**src/rtl/instr_seq_pkg.sv**
```systemverilog
// Shared configuration for the instruction sequencer: state encoding and
// default parameter values.
package instr_seq_pkg;

    // Width of one instruction word in the instr_dec buffer.
    localparam int INSTR_SIZE = 32;

    // Default values for the sequencer parameters.
    localparam int RD_LAT_DEF = 1;
    localparam int TO_W_DEF   = 16;
    localparam int CNT_W_DEF  = 8;

    typedef enum logic [2:0] {
        IDLE,
        FETCH,
        ISSUE,
        WAIT,
        POP,
        SETTLE,
        DONE
    } seq_state_e;

endpackage

```
**src/rtl/instr_seq_if.sv**
```systemverilog
// Host, instruction-buffer and engine signals of the instruction sequencer.
// The master side drives the sequencer inputs; the slave side is the sequencer.
interface instr_seq_if
    import instr_seq_pkg::*;
#(
    parameter int TO_W  = TO_W_DEF,
    parameter int CNT_W = CNT_W_DEF
);
    logic             go;
    logic [TO_W-1:0]  timeout;
    logic             instr_valid;
    logic             start;
    logic             last;
    logic             mm_done;
    logic             rd_nxt_inst;
    logic             mm_start;
    logic             busy;
    logic             prog_done;
    logic             err;
    logic [CNT_W-1:0] issued_cnt;
    logic [CNT_W-1:0] skipped_cnt;

    modport master (
        output go, timeout, instr_valid, start, last, mm_done,
        input  rd_nxt_inst, mm_start, busy, prog_done, err, issued_cnt, skipped_cnt
    );

    modport slave (
        input  go, timeout, instr_valid, start, last, mm_done,
        output rd_nxt_inst, mm_start, busy, prog_done, err, issued_cnt, skipped_cnt
    );
endinterface

```
**src/rtl/instr_seq.sv**
```systemverilog
// Instruction sequencer: pops instructions from instr_dec, fires the matmul
// engine for instructions with start set, waits for completion (with an
// optional timeout) and ends the program on the instruction flagged last.
module instr_seq
    import instr_seq_pkg::*;
#(
    parameter int RD_LAT = RD_LAT_DEF,
    parameter int TO_W   = TO_W_DEF,
    parameter int CNT_W  = CNT_W_DEF
) (
    input  logic       clk,
    input  logic       rst,
    instr_seq_if.slave bus
);
    // Settle counter spans RD_LAT cycles after a pop (loaded with RD_LAT-1).
    localparam int               SET_W    = (RD_LAT > 1) ? $clog2(RD_LAT) : 1;
    localparam logic [SET_W-1:0] SET_INIT = SET_W'((RD_LAT > 0) ? (RD_LAT - 1) : 0);

    seq_state_e       state, state_d;
    logic             last_q;
    logic [TO_W-1:0]  to_cnt;
    logic [TO_W-1:0]  to_nxt;
    logic             to_expire;
    logic [SET_W-1:0] settle_cnt;
    logic [CNT_W-1:0] issued_cnt;
    logic [CNT_W-1:0] skipped_cnt;
    logic             err_q;
    logic             clr_run;
    logic             skip_inc;
    logic             iss_inc;
    logic             set_err;

    assign to_nxt    = to_cnt + 1'b1;
    assign to_expire = (bus.timeout != '0) && (to_nxt == bus.timeout);

    // State register.
    always_ff @(posedge clk or posedge rst) begin
        if (rst) state <= IDLE;
        else     state <= state_d;
    end

    // Next-state decode and per-cycle counter/flag strobes.
    always_comb begin
        state_d  = state;
        clr_run  = 1'b0;
        skip_inc = 1'b0;
        iss_inc  = 1'b0;
        set_err  = 1'b0;
        case (state)
            IDLE: begin
                if (bus.go) begin
                    clr_run = 1'b1;
                    state_d = FETCH;
                end
            end
            FETCH: begin
                if (bus.instr_valid) begin
                    if (bus.start) begin
                        state_d = ISSUE;
                    end else begin
                        skip_inc = 1'b1;
                        state_d  = POP;
                    end
                end
            end
            ISSUE: state_d = WAIT;
            WAIT: begin
                // Completion wins over a timeout expiring in the same cycle.
                if (bus.mm_done) begin
                    iss_inc = 1'b1;
                    state_d = POP;
                end else if (to_expire) begin
                    set_err = 1'b1;
                    state_d = DONE;
                end
            end
            POP: begin
                if (last_q)           state_d = DONE;
                else if (RD_LAT == 0) state_d = FETCH;
                else                  state_d = SETTLE;
            end
            SETTLE: begin
                if (settle_cnt == '0) state_d = FETCH;
            end
            DONE:    state_d = IDLE;
            default: state_d = IDLE;
        endcase
    end

    // Capture the last flag of the instruction accepted in FETCH.
    always_ff @(posedge clk or posedge rst) begin
        if (rst)                                   last_q <= 1'b0;
        else if (state == FETCH && bus.instr_valid) last_q <= bus.last;
    end

    // Wait-timeout counter: cleared on issue, counts WAIT cycles when enabled.
    always_ff @(posedge clk or posedge rst) begin
        if (rst)                                                     to_cnt <= '0;
        else if (state == ISSUE)                                     to_cnt <= '0;
        else if (state == WAIT && !bus.mm_done && bus.timeout != '0) to_cnt <= to_nxt;
    end

    // Settle down-counter covering the buffer read latency after a pop.
    always_ff @(posedge clk or posedge rst) begin
        if (rst)                                    settle_cnt <= '0;
        else if (state == POP)                      settle_cnt <= SET_INIT;
        else if (state == SETTLE && settle_cnt != '0) settle_cnt <= settle_cnt - 1'b1;
    end

    // Saturating count of executed instructions.
    always_ff @(posedge clk or posedge rst) begin
        if (rst)                              issued_cnt <= '0;
        else if (clr_run)                     issued_cnt <= '0;
        else if (iss_inc && issued_cnt != '1) issued_cnt <= issued_cnt + 1'b1;
    end

    // Saturating count of instructions popped without execution.
    always_ff @(posedge clk or posedge rst) begin
        if (rst)                                skipped_cnt <= '0;
        else if (clr_run)                       skipped_cnt <= '0;
        else if (skip_inc && skipped_cnt != '1) skipped_cnt <= skipped_cnt + 1'b1;
    end

    // Sticky timeout flag, cleared when a new program is accepted.
    always_ff @(posedge clk or posedge rst) begin
        if (rst)          err_q <= 1'b0;
        else if (clr_run) err_q <= 1'b0;
        else if (set_err) err_q <= 1'b1;
    end

    assign bus.rd_nxt_inst = (state == POP);
    assign bus.mm_start    = (state == ISSUE);
    assign bus.busy        = (state != IDLE);
    assign bus.prog_done   = (state == DONE);
    assign bus.err         = err_q;
    assign bus.issued_cnt  = issued_cnt;
    assign bus.skipped_cnt = skipped_cnt;

endmodule

```
**src/flat_wrapper.sv**
```systemverilog
// flat-port wrapper written by rule: the top's interface ports become plain ports
module instr_seq_flat import instr_seq_pkg::*;
#(
    parameter int RD_LAT = RD_LAT_DEF,
    parameter int TO_W   = TO_W_DEF,
    parameter int CNT_W  = CNT_W_DEF
)
  (clk, rst, bus_go, bus_timeout, bus_instr_valid, bus_start, bus_last, bus_mm_done, bus_rd_nxt_inst, bus_mm_start, bus_busy, bus_prog_done, bus_err, bus_issued_cnt, bus_skipped_cnt);
  instr_seq_if #(.TO_W(TO_W), .CNT_W(CNT_W)) bus_i ();
  input  logic clk;
  input  logic rst;
  input wire logic [$bits(bus_i.go)-1:0] bus_go;
  input wire logic [$bits(bus_i.timeout)-1:0] bus_timeout;
  input wire logic [$bits(bus_i.instr_valid)-1:0] bus_instr_valid;
  input wire logic [$bits(bus_i.start)-1:0] bus_start;
  input wire logic [$bits(bus_i.last)-1:0] bus_last;
  input wire logic [$bits(bus_i.mm_done)-1:0] bus_mm_done;
  output wire logic [$bits(bus_i.rd_nxt_inst)-1:0] bus_rd_nxt_inst;
  output wire logic [$bits(bus_i.mm_start)-1:0] bus_mm_start;
  output wire logic [$bits(bus_i.busy)-1:0] bus_busy;
  output wire logic [$bits(bus_i.prog_done)-1:0] bus_prog_done;
  output wire logic [$bits(bus_i.err)-1:0] bus_err;
  output wire logic [$bits(bus_i.issued_cnt)-1:0] bus_issued_cnt;
  output wire logic [$bits(bus_i.skipped_cnt)-1:0] bus_skipped_cnt;
  assign bus_i.go = bus_go;
  assign bus_i.timeout = bus_timeout;
  assign bus_i.instr_valid = bus_instr_valid;
  assign bus_i.start = bus_start;
  assign bus_i.last = bus_last;
  assign bus_i.mm_done = bus_mm_done;
  assign bus_rd_nxt_inst = bus_i.rd_nxt_inst;
  assign bus_mm_start = bus_i.mm_start;
  assign bus_busy = bus_i.busy;
  assign bus_prog_done = bus_i.prog_done;
  assign bus_err = bus_i.err;
  assign bus_issued_cnt = bus_i.issued_cnt;
  assign bus_skipped_cnt = bus_i.skipped_cnt;
  instr_seq #(.RD_LAT(RD_LAT), .TO_W(TO_W), .CNT_W(CNT_W)) u_core (.clk(clk), .rst(rst), .bus(bus_i));
endmodule
```
**config.mk**
```make
export PLATFORM = asap7
export DESIGN_NAME = instr_seq_flat
export DESIGN_NICKNAME = d
export VERILOG_FILES = /design/src/rtl/instr_seq_pkg.sv /design/src/rtl/instr_seq_if.sv /design/src/rtl/instr_seq.sv /design/src/flat_wrapper.sv
export SDC_FILE = /design/constraint.sdc
export NUM_CORES = 1
export LEC_CHECK = 0
export CAP_MARGIN = 20
export CORE_MARGIN = 1
export CORE_UTILIZATION = 47
export CORNER = BC
export DETAILED_ROUTE_END_ITERATION = 10
export DONT_BUFFER_PORTS = 1
export PLACE_DENSITY = 0.61
export REMOVE_ABC_BUFFERS = 1
export SLEW_MARGIN = 20
export SYNTH_ARGS = -nofsm -noshare
export SYNTH_HDL_FRONTEND = slang
export SYNTH_SLANG_ARGS = --single-unit
export TNS_END_PERCENT = 1
```
**constraint.sdc**
```tcl
# times in ps, capacitances in fF
create_clock -name clk -period 350 [get_ports clk]
set_input_delay 35 -clock clk [delete_from_list [all_inputs] [get_ports clk]]
set_output_delay 35 -clock clk [all_outputs]
set_load 3 [all_outputs]
```
; ---- Word-level counts from Yosys, hierarchy flattened
; Cells that the tools add are included.
[totals]
ff_bits = 38
in_bits = 23
out_inout_bits = 21
word_cells = 69
[op_classes]
n_addsub = 4
n_eq_ne = 13
n_mux = 28
n_reduce_logical = 17
[ops]
columns = op, n
row1 = 16-bit two-way mux, 2
row2 = 8-bit two-way mux, 4
row3 = 3-bit two-way mux, 6
row4 = 3-bit one-hot mux with 6 select lines, 1
row5 = 16-bit by 1-bit adder with 16-bit output (second input constant), 1
row6 = 8-bit by 1-bit adder with 8-bit output (second input constant), 2
row7 = 16-bit equality test, 1
row8 = 8-bit inequality test (second input constant), 2
row9 = 16-bit nonzero test, 1
row10 = 1-bit two-way mux, 14
row11 = 2-bit nonzero test, 5
row12 = 3-bit equality test (second input constant), 3
row13 = 1-bit logical AND, 7
row14 = 3-bit by 2-bit equality test with 1-bit output (second input constant), 2
row15 = 2-bit inequality test (second input constant), 3
row16 = 4-bit AND reduction, 1
row17 = 3-bit by 1-bit equality test with 1-bit output (second input constant), 1
row18 = 3-bit logical NOT, 1
row19 = 3-bit by 2-bit inequality test with 1-bit output (second input constant), 1
row20 = 3-bit nonzero test, 1
row21 = 2-bit two-way mux, 1
row22 = 1-bit logical NOT, 1
row23 = 1-bit subtractor (second input constant), 1

; ---- Longest topological paths before layout
; Gate-level depths: netlist of the first run.
[logic_depth]
ltp_word = 8
depth_mapped = 10
ltp_nobuf = 8

; ---- Worst setup path after synthesis of the first run
; No wires, ideal clock.
[synth_path]
path_kind = reg2reg
start = register u_core.to_cnt[2]
end = register u_core.state[2]
setup_ps = 14.9
t_arrival_ps = 265.3
required_time_ps = 335.1
slack_ps = 69.8
path_stages_with_launch = 10
n_path_buf = 1
synth_period_minus_slack_ps = 280.2
cell_sequence = DFFASRHQNx1 > OR4x1 > BUFx2 > OR2x2 > XNOR2x2 > AND5x1 > AND4x1 > AND5x1 > OR3x1 > AO32x1
[synth_between]
elab_chain_cells = 5
[synth_lines]
columns = element, line_no
row1 = from (decl), instr_seq.sv:21  ; logic [TO_W-1:0] to_cnt;
row2 = from (signal assigned), instr_seq.sv:100  ; else if (state == WAIT && !bus.mm_done && bus.timeout != '0) to_cnt <= to_nxt;
row3 = 16-bit by 1-bit adder with 16-bit output, instr_seq.sv:33  ; assign to_nxt = to_cnt + 1'b1;
row4 = 16-bit equality test, instr_seq.sv:34  ; assign to_expire = (bus.timeout != '0) && (to_nxt == bus.timeout);
row5 = 1-bit logical AND, instr_seq.sv:34
row6 = 3-bit by 2-bit inequality test with 1-bit output (no line), n/a
row7 = 4-bit AND reduction (no line), n/a
row8 = to (signal assigned), instr_seq.sv:39  ; else state <= state_d;
row9 = to (decl), instr_seq.sv:19  ; seq_state_e state, state_d;
; Every way passes these cells.
; A chain may end at the register's enable or synchronous reset.

; ---- Worst setup path in the final report of the first run
[layout_path]
start = register u_core.to_cnt[1]
end = register u_core.state[2]
; The elaborated chain is that of the path after synthesis.

==> results of run 1 <==
[what timing repair did]
action	in CTS	in global routing
hold buffers	3	1
hold endpoints to repair	10	1
setup buffers	0	0
resized for setup	0	0
[where the power goes]
part | total (mW) | switching [mW] | internal, mW
clock | 0.112 | 0.0537 | 0.0579
combinational | 0.284 | 0.133 | 0.150
sequential | 0.217 | 0.0538 | 0.163
total | 0.612 | 0.241 | 0.371
[placed cells by master (no fill, tap or decap), drive strengths merged]
cell type | synthesis | layout
DFFASRHQN | 38 | 38
OA211 | 2 | 2
OAI21 | 12 | 12
AO22 | 1 | 1
BUF | 11 | 15
XNOR2 | 15 | 15
AND3 | 19 | 19
AOI21 | 6 | 6
OR2 | 7 | 7
AO21 | 32 | 32
OA21 | 11 | 11
AND2 | 16 | 16
XOR2 | 14 | 14
AND5 | 2 | 2
NAND2 | 6 | 6
NOR2 | 13 | 13
OR4 | 18 | 18
AO32 | 3 | 3
AND4 | 3 | 3
TIEHI | 1 | 38
OR3 | 19 | 19
INV | 36 | 36
[layer usage]
layer / vias to the layer above / wire [microns]
M7: - / 0
M3: 128 / 329
M5: 0 / 24
M4: 23 / 73
M1: 1011 / -
M2: 1457 / 279
M6: 0 / 0
[cells in the mapped netlist (all sizes together)]
master / n
AO32: 3
XOR2: 14
OR3: 19
NOR2: 13
INV: 36
AND5: 2
OR2: 7
AND4: 3
OAI21: 12
XNOR2: 15
AND2: 16
DFFASRHQN: 38
AOI21: 6
OR4: 18
AO22: 1
OA211: 2
AND3: 19
AO21: 32
TIEHI: 1
OA21: 11
NAND2: 6
BUF: 11
[layout make-up]
class                      instances  area (sq um)  share of cell area
sequential                        38          14.4               0.344
clock buffer                       7         0.831              0.0198
tie                               38          1.66              0.0396
multi-input combinational        199          20.8               0.495
tap                               64          1.87              0.0445
timing repair buffer               8         0.816              0.0195
inverter                          36          1.57              0.0376
[kinds of logic (layout without fill, tap and decap cells)]
group,after synthesis,after routing,synth area share
xor gates and xnor gates,29,29,0.123
other,1,38,0.00116
and+or+nand+nor,103,103,0.249
DFF,38,38,0.382
buffers and inverters,47,51,0.0654
AOI/OAI and AO/OA,67,67,0.179
[flip-flops by register name (all words and copies together) (netlist names)]
signal	flops
u_core.bus.issued_cnt	8
u_core.state	3
u_core.to_cnt	16
u_core.bus.skipped_cnt	8
u_core.settle_cnt	1
u_core.bus.err	1
u_core.last_q	1
[worst max-delay path, stage by stage, from the launching register on]
cell and delay, ps:
DFFASRHQNx1 61, OR4x1 54, OR3x1 45, OR4x2 45, AND4x1 17, OR3x1 20, AND5x1 17, OR3x1 25
AO32x1 21
[path summary, 6_finish.rpt]
path | depth (start not counted) | slack, ps | to
max | 8 | 39 | u_core.state[2]$_DFFE_PP0P_
min | 2 | 3 | u_core.bus.issued_cnt[7]$_DFFE_PP0P_
max reg2reg | 8 | 39 | u_core.state[2]$_DFFE_PP0P_
min reg2reg | 1 | 44 | u_core.settle_cnt$_DFFE_PP0P_
max in group asynchronous | 4 | 278 | u_core.state[2]$_DFFE_PP0P_
min in group asynchronous | 2 | 5 | u_core.bus.issued_cnt[4]$_DFFE_PP0P_
==> results.md, run 1 <==
* Status: finished, final reports clean
* I/O Buffers at 0
* # rows at 32
* Die H at 11.0 microns
* Chip width at 11.0 microns
* Worst setup EP type: register
* Share of cells above drive strength 1 at 0.248
* Hold Path Origin: bus_go
* Crit Path Category: reg -> reg
* DR vias/cell at 6.72
* Final TNS setup at 0 ps
* Initial core utilization at 0.490
* Hold WS at 2.80 ps
* Distinct cells, synth at 25
* Design area at 41.9 sq um
* M2 GRT Util at 0.162
* Worst EP required at 385 ps
* Static Leakage at 21.3 nW
* Crit start category: register
* Maximum achievable frequency at 3220 MHz
* CP arrival at 346 ps
* Clk root buf: BUFx2
* Reg clk slew, reported paths at 27 ps
* Critical Path Start: u_core.to_cnt[1]$_DFFE_PP0P_
* Slew Limit Fails at 0
* P&R area growth vs syn at 11.3%
* H-tree Lvls at 2
* Fillers at 441
* Slew margin rel. at 0.691
* Hold Crit Class: in -> reg
* Synthesized area per cell at 0.132 sq um
* Placed cell areas at 40.8 sq um
* Die Footprint at 120 sq um
* Unrepaired setup endpoints after global routing: no
* Synth warn at 1
* Top cell type's share of synthesized area at 0.382
* CTS tree: built
* Power density cells at 14600 nW/um^2
* Non-Filler Instances at 390
* Max IR drop VDD at 3060 uV
* DP HPWL at 560 microns
* Setup WS pre-CTS at 43.4 ps
* Reg2reg start: u_core.to_cnt[1]$_DFFE_PP0P_
* Setup slack after layout at 39.4 ps
* Post-layout min period at 311 ps
* Total grt overflow at 0
* Grt M3 use at 0.143
* Most Crowded Layer GR: M2
* DR DRC count at 0
* GRT Resource Usage Total at 0.0727
* Largest net degree at the start of global routing at 18
* Layout Nets at 349
* Sequential fraction of the synthesis area at 0.382
* CP Max Fanout at 11
* GR Util M4 at 0.0302
* Number of diodes at 0
* Final GP Congestion at 0.528
* I/O Pins at 44
* Max-Cap Viols at 0
* Worst Tran Pin Value at 99.0 ps
* Clock Tree Buf Depth at 2
* Avg WL per Cell at 1.81 microns
* Final hold vios at 0
* Gate Count Post-Synth at 285
* Vias at 2619
* Top post-synthesis cells by area: DFFASRHQNx1, AO21x1, XNOR2x2
* Final Core Density at 0.545
* Clk Latency, worst-skew pair at 39 ps
* First-pass GRT wire length at 1150 microns
* Clk sink count at 38
* Routed WL at 705 microns
* Number of global-route vias before repair at 2460
* Post-route ant nets at 0
* Top cell type by total area after synthesis: DFFASRHQNx1
* Layout Skew at 3.50 ps
* DRT Pass-1 Iters at 2
* Placed insts at 379
* Yosys reg bits at 38
* # setup viols final at 0
* Number of DRC markers in iteration 0 at 69
* Total Power at 612 uW
* Total CTS buffers at 5
* Total core area at 77.0 sq um
* Cell area after synthesis at 37.7 sq um
* Fin crit share at 0.887
Power figures use the tool's default switching activity.
==> run 2, diff against run 1 <==
--- a/config.mk
+++ b/config.mk
@@ -12,8 +12,6 @@
 export DETAILED_ROUTE_END_ITERATION = 10
 export DONT_BUFFER_PORTS = 1
 export PLACE_DENSITY = 0.61
-export REMOVE_ABC_BUFFERS = 1
-export SLEW_MARGIN = 20
 export SYNTH_ARGS = -nofsm -noshare
 export SYNTH_HDL_FRONTEND = slang
 export SYNTH_SLANG_ARGS = --single-unit
==> run 2 against run 1 <==
  * Register-to-register slack got worse by 5 ps
  * Largest power group unchanged
  * Critical endpoint unchanged
  * Power fell by 4.0%
  * Non-clock buffer count fell by 1
  * Worst setup slack lost 5.2 ps
  * Sequential power about the same
  * Utilization is 0.42 points lower
  * Critical path depth stayed put
  * Die area did not move
  * Combinational power barely moved
  * Sequential share of layout area rose by 0.26 points
  * Global-route usage up 0.12 points
==> results.md, run 2 (synthesized netlist as in run 1, its figures left out) <==
* Status: finished, final reports clean (unchanged)
* Worst R2R End: u_core.state[2]$_DFFE_PP0P_ (unchanged)
* Layout Nets at 348 (was 349)
* Worst EP required at 377 ps (was 385 ps)
* Number of DRC markers in iteration 0 at 50 (was 69)
* Largest regs: u_core.to_cnt x16, u_core.bus.issued_cnt x8, u_core.bus.skipped_cnt x8 (unchanged)
* Number of diodes at 0 (unchanged)
* P&R area growth vs syn at 10.4% (was 11.3%)
* Hold Crit Class: in -> reg (unchanged)
* Power density cells at 14100 nW/um^2 (was 14600 nW/um^2)
* Die Footprint at 120 sq um (unchanged)
* Fillers at 440 (was 441)
* Hold Path Origin: bus_mm_done (was bus_go)
* Number of global-route vias before repair at 2445 (was 2460)
* Vias at 2608 (was 2619)
* Worst Tran Pin Value at 131 ps (was 99.0 ps)
* Max IR drop VDD at 3000 uV (was 3060 uV)
* Post-route ant nets at 0 (unchanged)
* GRT Resource Usage Total at 0.0739 (was 0.0727)
* I/O Pins at 44 (unchanged)
* Chip width at 11.0 microns (unchanged)
* # setup viols final at 0 (unchanged)
* Crit Path Category: reg -> reg (unchanged)
* Switching Fraction at 0.424 (was 0.394)
* H-tree Lvls at 2 (unchanged)
* Slowest stage delay, CP at 63 ps (was 61 ps)
* # rows at 32 (unchanged)
* I/O Buffers at 0 (unchanged)
* Sequential cell area at 14.4 sq um (unchanged)
* Total grt overflow at 0 (unchanged)
* Placed cell areas at 40.6 sq um (was 40.8 sq um)
* Avg WL per Cell at 1.81 microns (about the same)
* CP Max Fanout at 11 (unchanged)
* CP Cell Sequence: OR4x1, OR3x1, OR4x2, AOI21x1, OR3x1, AND5x1, OR3x1, AO32x1 (was OR4x1, OR3x1, OR4x2, AND4x1, OR3x1, AND5x1, OR3x1, AO32x1)
* Clk root buf: BUFx2 (unchanged)
* First-pass GRT wire length at 1160 microns (was 1150 microns)
* CP max stage cell: DFFASRHQNx1 (unchanged)
* Final TNS setup at 0 ps (unchanged)
* Clk sink count at 38 (unchanged)
* Die H at 11.0 microns (unchanged)
* Top reg by flops: u_core.to_cnt (unchanged)
* Slew margin rel. at 0.591 (was 0.691)
* Crit start category: register (unchanged)
* Design area at 41.6 sq um (was 41.9 sq um)
* Switch Pwr at 249 uW (was 241 uW)
* Largest net degree at the start of global routing at 21 (was 18)
* R2R depth at 8 (unchanged)
* DRT Pass-1 Iters at 4 (was 2)
* Share of cells above drive strength 1 at 0.248 (unchanged)
* Design internal power at 338 uW (was 371 uW)
* Flop2flop setup slack at 34 ps (was 39 ps)
* Final hold vios at 0 (unchanged)
* Fin crit share at 0.902 (was 0.887)
* Worst setup EP type: register (unchanged)
* Post-CTS setup buffer count at 0 (unchanged)
* Area occupied by multi-input gates at 20.8 sq um (unchanged)
* Reg clk slew, reported paths at 30 ps (was 27 ps)
* Post-layout min period at 316 ps (was 311 ps)
* Min-Delay Endpoint: u_core.bus.issued_cnt[7]$_DFFE_PP0P_ (unchanged)
* Total CTS buffers at 5 (unchanged)
* Slew Limit Fails at 0 (unchanged)
* Clock Tree Buf Depth at 2 (unchanged)
* Initial core utilization at 0.490 (unchanged)
* Largest register FFs at 16 (unchanged)
* DR vias/cell at 6.69 (was 6.72)
* Logic pwr share at 0.481 (was 0.463)
* Clk Latency, worst-skew pair at 41 ps (was 39 ps)
* Static Leakage at 20.9 nW (was 21.3 nW)
* Maximum achievable frequency at 3170 MHz (was 3220 MHz)
* Sequential power share at 0.368 (was 0.354)
* Reg2reg start: u_core.to_cnt[1]$_DFFE_PP0P_ (unchanged)
* CTS tree: built (unchanged)
* Final GP Congestion at 0.538 (was 0.528)
* Unrepaired setup endpoints after global routing: no (unchanged)
* Routed WL at 706 microns (was 705 microns)
* Hold path depth at 3 (was 2)
* Clk pwr share at 0.151 (was 0.182)
* DP HPWL at 534 microns (was 560 microns)
* Commonest non-fill, non-tap cells in the layout: DFFASRHQNx1, TIEHIx1, INVx1 (unchanged)
* Layout Skew at 3.90 ps (was 3.50 ps)
* Max-Cap Viols at 0 (unchanged)
* Crit path top cell by count: OR3x1 (unchanged)
* CP arrival at 343 ps (was 346 ps)
* Total core area at 77.0 sq um (unchanged)
* DR DRC count at 0 (unchanged)
run 2: cell count changes in the layout (fill, tap and decap cells not counted):
cell     change
BUFx6f       -3
BUFx12       -2
INVx3        +2
BUFx12f      +1
BUFx2        +1
INVx5        +1
run 2: layer usage:
| metal | vias to the layer above | global-route usage | routed length [microns] |
|---|---|---|---|
| M3 | 120 | 0.146 | 341 |
| M4 | 23 | 0.0299 | 60 |
| M6 | 0 | 0 | 0 |
| M7 | - | 0 | 0 |
| M5 | 0 | 0.0207 | 23 |
| M2 | 1455 | 0.164 | 282 |
| M1 | 1010 | - | - |
run 2: stage by stage:
stage / hold WS (ps) / util / total power [mW] / setup WS, ps / instances
floorplan: 39.9 / - / 0.485 / 69.8 / 322
global placement: 40.0 / 0.524 / 0.499 / 46.3 / 376
detailed placement: 40.1 / 0.528 / 0.502 / 41.0 / 377
CTS: 0.984 / 0.541 / 0.589 / 35.5 / 390
global route: 1.03 / 0.541 / 0.610 / 25.3 / 390
finish: 2.19 / 0.541 / 0.587 / 34.2 / 390
run 2: cell type report:
| class | instances | share of cell area |
|---|---|---|
| tap | 64 | 0.0448 |
| tie | 38 | 0.0399 |
| multi-input combinational | 199 | 0.499 |
| clock buffer | 5 | 0.00876 |
| clock inverter | 3 | 0.00596 |
| sequential | 38 | 0.346 |
| inverter | 36 | 0.0378 |
| timing repair buffer | 7 | 0.0172 |
run 2: what timing repair did:
| action | 4_1_cts | 5_1_grt |
|---|---|---|
| endpoints found under the hold margin | 4 | 0 |
| gates resized for setup | 0 | 0 |
| hold buffers | 5 | 0 |
| endpoints found under the setup margin | 0 | 0 |
run 2: power by group through the flow:
stage	Sequential (mW)	Clock, mW	Combinational (mW)
2_1_floorplan	0.202	0	0.283
3_3_place_gp	0.220	0	0.279
3_5_place_dp	0.220	0	0.282
4_1_cts	0.216	0.0893	0.283
5_1_grt	0.220	0.0943	0.296
6_report	0.216	0.0886	0.282
run 2: how the worst max path moves through the flow:
stage                                      start                          end  slack (ps)  depth (start not counted)
detailed placement  u_core.to_cnt[1]$_DFFE_PP0P_  u_core.state[2]$_DFFE_PP0P_          41                          8
finish              u_core.to_cnt[1]$_DFFE_PP0P_  u_core.state[2]$_DFFE_PP0P_          34                          8
global placement    u_core.to_cnt[1]$_DFFE_PP0P_  u_core.state[2]$_DFFE_PP0P_          46                          8
global route        u_core.to_cnt[1]$_DFFE_PP0P_  u_core.state[2]$_DFFE_PP0P_          25                          8
CTS                 u_core.to_cnt[1]$_DFFE_PP0P_  u_core.state[2]$_DFFE_PP0P_          36                          8
floorplan           u_core.to_cnt[2]$_DFFE_PP0P_  u_core.state[2]$_DFFE_PP0P_          70                          9
run 2: worst max-delay path, delay by kind of cell, from the launching register on:
| kind | cells | cell delay (ps) |
|---|---|---|
| and+or+nand+nor | 6 | 205 |
| AOI/OAI and AO/OA | 2 | 32 |
| DFF | 1 | 63 |
